==> src/rtl/seg_display_pkg.sv <==
// rtl/seg_display_pkg.sv - shared types and segment constants for the result display scanner
package seg_display_pkg;

    typedef enum logic [1:0] {
        ST_IDLE = 2'd0,
        ST_LOAD = 2'd1,
        ST_SCAN = 2'd2
    } state_t;

    // Segment order a..g maps to bit6..bit0, active-high.
    localparam logic [6:0] SEG_HEX_0 = 7'b1111110;
    localparam logic [6:0] SEG_HEX_1 = 7'b0110000;
    localparam logic [6:0] SEG_HEX_2 = 7'b1101101;
    localparam logic [6:0] SEG_HEX_3 = 7'b1111001;
    localparam logic [6:0] SEG_HEX_4 = 7'b0110011;
    localparam logic [6:0] SEG_HEX_5 = 7'b1011011;
    localparam logic [6:0] SEG_HEX_6 = 7'b1011111;
    localparam logic [6:0] SEG_HEX_7 = 7'b1110000;
    localparam logic [6:0] SEG_HEX_8 = 7'b1111111;
    localparam logic [6:0] SEG_HEX_9 = 7'b1111011;
    localparam logic [6:0] SEG_HEX_A = 7'b1110111;
    localparam logic [6:0] SEG_HEX_B = 7'b0011111;
    localparam logic [6:0] SEG_HEX_C = 7'b1001110;
    localparam logic [6:0] SEG_HEX_D = 7'b0111101;
    localparam logic [6:0] SEG_HEX_E = 7'b1001111;
    localparam logic [6:0] SEG_HEX_F = 7'b1000111;

    localparam logic [6:0] SEG_BLANK = 7'b0000000;
    localparam logic [6:0] SEG_NEG   = 7'b0000001;
    localparam logic [6:0] SEG_POS   = 7'b0000000;

endpackage

==> src/rtl/hex_to_seven_seg.sv <==
// rtl/hex_to_seven_seg.sv - combinational nibble to seven-segment encoder
module hex_to_seven_seg
    import seg_display_pkg::*;
(
    input  logic [3:0] nibble,
    output logic [6:0] seg
);

    always_comb begin
        seg = SEG_BLANK;
        case (nibble)
            4'h0: seg = SEG_HEX_0;
            4'h1: seg = SEG_HEX_1;
            4'h2: seg = SEG_HEX_2;
            4'h3: seg = SEG_HEX_3;
            4'h4: seg = SEG_HEX_4;
            4'h5: seg = SEG_HEX_5;
            4'h6: seg = SEG_HEX_6;
            4'h7: seg = SEG_HEX_7;
            4'h8: seg = SEG_HEX_8;
            4'h9: seg = SEG_HEX_9;
            4'hA: seg = SEG_HEX_A;
            4'hB: seg = SEG_HEX_B;
            4'hC: seg = SEG_HEX_C;
            4'hD: seg = SEG_HEX_D;
            4'hE: seg = SEG_HEX_E;
            4'hF: seg = SEG_HEX_F;
            default: seg = SEG_BLANK;
        endcase
    end

endmodule

==> src/rtl/result_display_scan.sv <==
// rtl/result_display_scan.sv - captures a result word and scans its hex digits onto one segment bus
module result_display_scan
    import seg_display_pkg::*;
#(
    parameter int DIGITS = 8,
    parameter int DWELL  = 4
) (
    input  logic        clk,
    input  logic        rst,
    input  logic        capture,
    input  logic [31:0] value,
    input  logic        signed_mode,
    input  logic        clear,
    output logic [6:0]  seg,
    output logic [6:0]  neg_seg,
    output logic [2:0]  digit_sel,
    output logic [7:0]  digit_en,
    output logic        busy,
    output logic        frame_done
);

    localparam int              DW_W       = (DWELL > 1) ? $clog2(DWELL) : 1;
    localparam logic [2:0]      LAST_DIGIT = 3'(DIGITS - 1);
    localparam logic [DW_W-1:0] LAST_DWELL = DW_W'(DWELL - 1);

    state_t          state, state_n;
    logic [31:0]     val, val_n;
    logic            smode, smode_n;
    logic            neg, neg_n;
    logic [31:0]     mag, mag_n;
    logic [2:0]      digit, digit_n;
    logic [DW_W-1:0] dwell, dwell_n;

    logic [3:0]      nibble_n;
    logic [6:0]      nibble_seg_n;
    logic            scan_n;
    logic [6:0]      seg_n, neg_seg_n;
    logic [2:0]      digit_sel_n;
    logic [7:0]      digit_en_n;
    logic            busy_n, frame_done_n;

    always_ff @(posedge clk) begin
        if (rst) begin
            state      <= ST_IDLE;
            val        <= '0;
            smode      <= 1'b0;
            neg        <= 1'b0;
            mag        <= '0;
            digit      <= '0;
            dwell      <= '0;
            seg        <= SEG_BLANK;
            neg_seg    <= SEG_BLANK;
            digit_sel  <= '0;
            digit_en   <= '0;
            busy       <= 1'b0;
            frame_done <= 1'b0;
        end else begin
            state      <= state_n;
            val        <= val_n;
            smode      <= smode_n;
            neg        <= neg_n;
            mag        <= mag_n;
            digit      <= digit_n;
            dwell      <= dwell_n;
            seg        <= seg_n;
            neg_seg    <= neg_seg_n;
            digit_sel  <= digit_sel_n;
            digit_en   <= digit_en_n;
            busy       <= busy_n;
            frame_done <= frame_done_n;
        end
    end

    always_comb begin
        state_n = state;
        val_n   = val;
        smode_n = smode;
        neg_n   = neg;
        mag_n   = mag;
        digit_n = digit;
        dwell_n = dwell;
        if (clear) begin
            state_n = ST_IDLE;
            val_n   = '0;
            smode_n = 1'b0;
            neg_n   = 1'b0;
            mag_n   = '0;
            digit_n = '0;
            dwell_n = '0;
        end else if (capture) begin
            state_n = ST_LOAD;
            val_n   = value;
            smode_n = signed_mode;
            digit_n = '0;
            dwell_n = '0;
        end else begin
            case (state)
                ST_LOAD: begin
                    neg_n   = smode & val[31];
                    mag_n   = (smode & val[31]) ? (~val + 32'd1) : val;
                    digit_n = '0;
                    dwell_n = '0;
                    state_n = ST_SCAN;
                end
                ST_SCAN: begin
                    if (dwell == LAST_DWELL) begin
                        dwell_n = '0;
                        digit_n = (digit == LAST_DIGIT) ? 3'd0 : digit + 3'd1;
                    end else begin
                        dwell_n = dwell + DW_W'(1);
                    end
                end
                default: ;
            endcase
        end
    end

    // Outputs are registered from next-state values so they line up with the state they describe.
    assign nibble_n = 4'(mag_n >> {digit_n, 2'b00});

    hex_to_seven_seg u_hex_to_seven_seg (
        .nibble (nibble_n),
        .seg    (nibble_seg_n)
    );

    always_comb begin
        scan_n       = (state_n == ST_SCAN);
        seg_n        = scan_n ? nibble_seg_n : SEG_BLANK;
        neg_seg_n    = (scan_n && neg_n) ? SEG_NEG : SEG_POS;
        digit_sel_n  = scan_n ? digit_n : 3'd0;
        digit_en_n   = scan_n ? (8'd1 << digit_n) : 8'd0;
        busy_n       = (state_n != ST_IDLE);
        frame_done_n = scan_n && (digit_n == LAST_DIGIT) && (dwell_n == LAST_DWELL);
    end

endmodule

==> config.mk <==
export PLATFORM = asap7
export DESIGN_NAME = result_display_scan
export DESIGN_NICKNAME = d
export VERILOG_FILES = /design/src/rtl/seg_display_pkg.sv /design/src/rtl/hex_to_seven_seg.sv /design/src/rtl/result_display_scan.sv
export SDC_FILE = /design/constraint.sdc
export NUM_CORES = 1
export LEC_CHECK = 0
export ABC_AREA = 1
export BUFFER_PORTS_ARGS = -buffer_cell BUFx2_ASAP7_75t_R
export CAP_MARGIN = 30
export CELL_PAD_IN_SITES_DETAIL_PLACEMENT = 1
export CELL_PAD_IN_SITES_GLOBAL_PLACEMENT = 1
export CORE_MARGIN = 1
export CORE_UTILIZATION = 51
export CORNER = TC
export CTS_CLUSTER_DIAMETER = 5
export DETAILED_ROUTE_END_ITERATION = 6
export GPL_ROUTABILITY_DRIVEN = 0
export PLACE_DENSITY_LB_ADDON = 0.05
export RECOVER_POWER = 25
export SLEW_MARGIN = 20
export SYNTH_ARGS = -nofsm -noshare
export SYNTH_HDL_FRONTEND = slang
export SYNTH_SLANG_ARGS = --single-unit
==> constraint.sdc <==
# times in ps, capacitances in fF
create_clock -name clk -period 1100 [get_ports clk]
set_clock_uncertainty 5 [all_clocks]
set_input_delay 55 -clock clk [delete_from_list [all_inputs] [get_ports clk]]
set_output_delay 55 -clock clk [all_outputs]
set_load 2 [all_outputs]
==> results.md, run 1 <==
* Status: complete, no violations
* Height of the die at approximately 15 um
* Pin count of the biggest net entering global routing at between 40 and 50
* Max-slew headroom at 27.8%
* Crit-path max FO at 46
* Port bufs at 57
* # rows at 47
* Core Footprint at about 160 sq um
* Clock H-tree levels at 3
* Setup Viol. Count Final at 0
* CTS resizes at 0
* First-pass GRT wire length at around 2800 um
* Leakage at about 0.084 uW
* Maxcap violations at 0
* All-layer global routing usage at about a tenth
* Post-synthesis sequential area ratio at between 30% and 40%
* Commonest non-fill, non-tap cell in the layout: DFFHQNx1
* Num CTS Buffers at 9
* Root buf cell: BUFx4
* Pwr per Cell Area at roughly 2400 mW/mm^2
* Crit path launch type: primary input
* Worst-Margin Slew at roughly 230 ps
* Die Wd at 14.9 um
* Synthesis Warnings at 1
* First-iteration detailed-routing DRC count at around 130
* Clock Path Buffers at 2
* Worst setup EP type: flip-flop
* Async SR Flop Fraction at 0%
* Io pins at 64
* Syn Std Cell Area at about 84 sq um
* Worst hold path class: in2reg
* Final setup TNS at 0 ps
* Cells after synthesis at approximately 710
* Vias per std cell at approximately 6.8
* Antenna cells at 0
* CP arrival at between 700 and 800 ps
* Crit share post-route at 59.6%
* Vias in the first global route at approximately 5600
* Syn avg cell area at ~0.12 sq um
* Final min period at ~660 ps
* Power Total at between 200 and 250 uW
* Residual DRC at 0
* Clk sinks at 94
* Initial core utilization at around half
* DP HPWL at approximately 1400 um
* Post-DRT Antenna Nets at 0
* Multi-input gate area at between 50 and 60 sq um
* Worst-Skew Late Latency at 67 ps
* Die ar. at approximately 220 sq um
* FF+latch area at approximately 27 sq um
* Distinct cells, synth at 31
* Filler instances at 1243
* DRT Pass-1 Iters at 3
* Final Hold Fails at 0
* PnR worst setup slack at about 440 ps
* DR WL/cell at between 2 and 2.5 um
* Reg clk slew, reported paths at between 20 and 30 ps
* Fin nets at 797
* CTS tree: built
* Fmax achieved at 1.53 GHz
* Final number of max-transition violations at 0
* Vias post-DR at between 5000 and 6000
* Area Overhead vs Synth at 9.68%
* Worst vdd ir at approximately 0.73 mV
* Total wire length at roughly 1700 um
* Post-place setup slack at approximately 370 ps
* Worst EP required at ~1100 ps
* Most used flip-flop cell after synthesis: DFFHQNx1
* Most frequent cells in the layout: 94 x DFFHQNx1, 87 x NAND2x1, 77 x INVx1
* RSZ-0062 raised after global routing: no
* Crit path kind: in2reg
* Overflow after GRT at 0
* Share of layout cells above drive strength 1 at a little under a third
* Synth Register Bits at 94
## routing by layer
| layer | wire (um) | vias to the layer above | GRT usage, % |
|---|---|---|---|
| M3 | 881 | 192 | 20.4 |
| M2 | 732 | 3209 | 22.3 |
| M5 | 34 | 0 | 2.44 |
| M6 | 0 | 0 | 0 |
| M7 | 0 | - | 0 |
| M4 | 87 | 36 | 2.19 |
| M1 | - | 2381 | - |
## logic make-up after synthesis
kind of cell	after synthesis	synth area share [%]
AO/OA/AOI/OAI	215	27.2
buffers and inverters	123	8.02
other	1	0.0518
AND/OR/NAND/NOR	261	30.0
flip-flops	94	32.5
XOR/XNOR	12	2.28
## repair_timing
item / in CTS / in global routing
hold endpoints to repair: 3 / 12
setup buffers: 0 / 0
hold buffers: 3 / 12
## critical path: stages
cell	delay, ps
BUFx2	51
INVx2	94
NAND2x2	133
INVx2	107
OA21x2	45
AO21x1	26
OA21x2	25
OA21x2	18
NAND2x1	12
NOR2x1	18
INVx2	11
OAI21x1	38
OR2x2	39
AOI21x1	12
## cells in the mapped netlist, types with 6 or more instances
cell / number / share of area [%]
DFFHQNx1: 94 / 32
INVx1: 77 / 4.0
OAI21x1: 47 / 6.5
AND2x2: 30 / 3.1
OA211x2: 11 / 1.5
NAND2x2: 6 / 1.0
BUFx2: 30 / 2.6
OR2x2: 7 / 0.73
OR3x1: 8 / 0.83
NAND3x1: 13 / 2.5
INVx2: 6 / 0.41
NOR2x1: 74 / 7.7
NOR2x2: 9 / 1.6
NAND2x1: 87 / 9.0
AOI21x1: 45 / 6.2
AND3x1: 18 / 1.9
AO21x1: 50 / 5.2
OA21x2: 57 / 6.9
XOR2x2: 10 / 1.9
## cell type report
| type | count | share of cell area [%] |
|---|---|---|
| multi-input cells | 488 | 54.2 |
| flip-flops and latches | 94 | 29.6 |
| repair buffers | 73 | 5.75 |
| inverters | 88 | 4.47 |
| well taps | 94 | 2.96 |
| clock buffers | 15 | 2.58 |
| tie cells | 6 | 0.284 |
| clock inverters | 1 | 0.126 |
## flip-flops by register name (all words and copies together), names as in the netlist, 2 cells and up
name and count:
state 2, mag 32, val 32, digit_en 8
digit 3, seg 7, dwell 2, digit_sel 3
## worst paths after layout
path | start | end | slack [ps] | depth (start not counted)
max | capture | seg[4] | 444 | 14
min | value[19] | val[19] | 11 | 2
max reg2reg | smode | seg[3] | 473 | 15
min reg2reg | dwell[1] | dwell[1] | 62 | 2
## through the flow
stage               instances  hold slack (ps)  cell area, sq um  utilization, %
finish                    859             11.0              92.6            57.0
global route              859             5.41              92.6            57.0
CTS                       847            0.217              91.7            56.5
detailed placement        828             63.1              89.0            54.8
global placement          828             61.8              89.0            54.8
floorplan                 711             59.5              84.6               -
## where the power goes
part           internal, uW  total, uW  switching (uW)  leakage (uW)
registers               103        106            2.74        0.0207
clock network          43.6       79.6            36.0       0.00348
logic                  13.4       32.7            19.2        0.0603
No activity file was read; power rests on OpenSTA's default activity.
==> run 2, diff against run 1 <==
--- a/config.mk
+++ b/config.mk
@@ -11,7 +11,7 @@
 export CELL_PAD_IN_SITES_DETAIL_PLACEMENT = 1
 export CELL_PAD_IN_SITES_GLOBAL_PLACEMENT = 1
 export CORE_MARGIN = 1
-export CORE_UTILIZATION = 51
+export CORE_UTILIZATION = 47
 export CORNER = TC
 export CTS_CLUSTER_DIAMETER = 5
 export DETAILED_ROUTE_END_ITERATION = 6
==> constraint.sdc (replaced) <==
# times in ps, capacitances in fF
create_clock -name clk -period 665 [get_ports clk]
set_clock_uncertainty 5 [all_clocks]
set_input_delay 33.25 -clock clk [delete_from_list [all_inputs] [get_ports clk]]
set_output_delay 33.25 -clock clk [all_outputs]
set_load 2 [all_outputs]
==> run 2 against run 1 <==
- global-route usage shrank 0.31 points
- clock power grew 42%
- critical path depth grew 1
- register-to-register slack lost 270 ps
- non-clock buffer count grew 41
- setup slack lost 240 ps
- die area grew 7.3%
- sequential share of layout area shrank 0.82 points
- via count grew 2.6%
- utilization shrank 3.1 points
- critical endpoint is now seg[3]
==> results.md, run 2 (synthesized netlist as in run 1, its figures left out) <==
* Post-place setup slack at 197 ps (-177 ps)
* Setup repair bufs after CTS at 0 (unchanged)
* Worst vdd ir at 1.11 mV (+52%)
* Total wire length at 1810 um (+4.1%)
* Worst setup EP type: flip-flop
* Setup Viol. Count Final at 0 (unchanged)
* CTS resizes at 0 (unchanged)
* Residual DRC at 0 (unchanged)
* Port bufs at 57 (unchanged)
* Worst-Skew Late Latency at 68 ps (about the same)
* Commonest non-fill, non-tap cell in the layout: BUFx2
* # rows at 49 (+4.3%)
* CP arrival at 512 ps (-189 ps)
* Die ar. at 237 sq um (+7.3%)
* WHS at 4.63 ps (-6.42 ps)
* Max-slew headroom at 42.7% (+15 points)
* Final Hold Fails at 0 (unchanged)
* Share of layout cells above drive strength 1 at 33.9% (+3.4 points)
* Leakage at 0.0866 uW (+2.5%)
* Fmax achieved at approximately 2.2 GHz
* Top flop regs: mag (32), val (32), digit_en (8)
* Reg clk slew, reported paths at 30 ps (about the same)
* Vias post-DR at 5967 (+2.6%)
* Num CTS Buffers at 9 (unchanged)
* Status: complete, no violations
* Worst EP required at 713 ps (-432 ps)
* Clock H-tree levels at 3 (unchanged)
* Post-DRT Antenna Nets at 0 (unchanged)
* First-pass GRT wire length at 2940 um (+5.1%)
* RSZ-0062 raised after global routing: no
* Crit share post-route at ~70%
* Root buf cell: BUFx4
* Worst-Margin Slew at 183 ps (-47.8 ps)
* Maxcap violations at 0 (unchanged)
* Vias in the first global route at 5874 (+5.5%)
* Height of the die at 15.4 um (+3.6%)
* Io pins at 64 (unchanged)
* Core Footprint at 176 sq um (+8.7%)
* Clock Path Buffers at 2 (unchanged)
* Clk sinks at 94 (unchanged)
* PnR worst setup slack at 201 ps (-243 ps)
* Die Wd at 15.4 um (+3.6%)
* Area Overhead vs Synth at 12.8%
* First-iteration detailed-routing DRC count at 70 (-46%)
* Final number of max-transition violations at 0 (unchanged)
* Crit-path max FO at 15 (-67%)
* Fin nets at 838 (+5.1%)
* DR WL/cell at 2.00 um (-1.1%)
* DRT Pass-1 Iters at 4 (+1)
* Vias per std cell at 6.60 (-2.5%)
* Pin count of the biggest net entering global routing at 46 (-2.1%)
* Worst hold path class: in2reg
* Crit path launch type: flip-flop
* Antenna cells at 0 (unchanged)
* Final setup TNS at 0 ps (unchanged)
* Overflow after GRT at 0 (unchanged)
* Final min period at 464 ps
* CTS tree: built
* Crit path kind: reg2reg
* All-layer global routing usage at 9.49% (-0.31 points)
* Initial core utilization at 47.8% (-4.1 points)
* Pwr per Cell Area at 3640 mW/mm^2 (+54%)
* Most frequent cells in the layout: 113 x BUFx2, 94 x DFFHQNx1, 87 x NAND2x1
* Hold buffers post-CTS at 48 (+45)
* DP HPWL at 1400 um (+1.9%)
-- run 2: cell count changes in the layout (fill, tap and decap cells not counted) --
cell and delta:
BUFx10 -1, BUFx2 +39, BUFx24 -1, BUFx3 +2, INVx1 +1, INVx2 -1
INVx3 +2
-- run 2: path summary, 6_finish.rpt --
kind	to	slack [ps]	cells after the start	from
max	seg[3]	201	15	smode
min	val[23]	5	3	value[23]
max reg2reg	seg[3]	201	15	smode
min reg2reg	dwell[1]	63	2	dwell[1]
-- run 2: final cells by class --
class | count | area [sq um]
Timing Repair Buffer | 114 | 8.34
Tie cell | 6 | 0.262
Tap cell | 98 | 2.86
Clock buffer | 13 | 1.75
Clock inverter | 3 | 0.262
Multi-Input combinational cell | 488 | 50.2
Sequential cell | 94 | 27.4
Inverter | 88 | 4.13
Fill cell | 1305 | 81.3
-- run 2: per-layer routing --
layer	vias up	global-route usage [%]	wire, um
M3	197	19.8	914
M6	0	0	0
M4	37	2.53	101
M1	2463	-	-
M7	-	0	0
M5	0	1.98	35
M2	3270	21.5	754
-- run 2: critical path, stage by stage (launching register included) --
cell,delay (ps)
DFFHQNx1,74
NOR2x1,24
INVx1,67
NOR2x1,35
AOI21x1,28
NAND2x1,17
OR2x2,26
AOI21x1,16
AOI21x1,13
NAND2x1,22
NOR2x1,17
NOR2x1,27
NOR2x2,28
OAI21x1,22
NAND2x1,13
AOI21x1,14
-- run 2: power by group --
group,total [uW],switching [uW],internal (uW)
registers,175,4.56,170
logic,58.1,33.0,25.1
clock network,113,60.7,52.2
-- run 2: per-stage QoR --
stage               total power (uW)  cells  cell area, sq um  utilization [%]
global placement                 235    835              89.3             50.6
global route                     356    904              95.2             53.9
CTS                              347    899              94.9             53.8
floorplan                        227    711              84.6                -
detailed placement               235    835              89.3             50.6
finish                           346    904              95.2             53.9
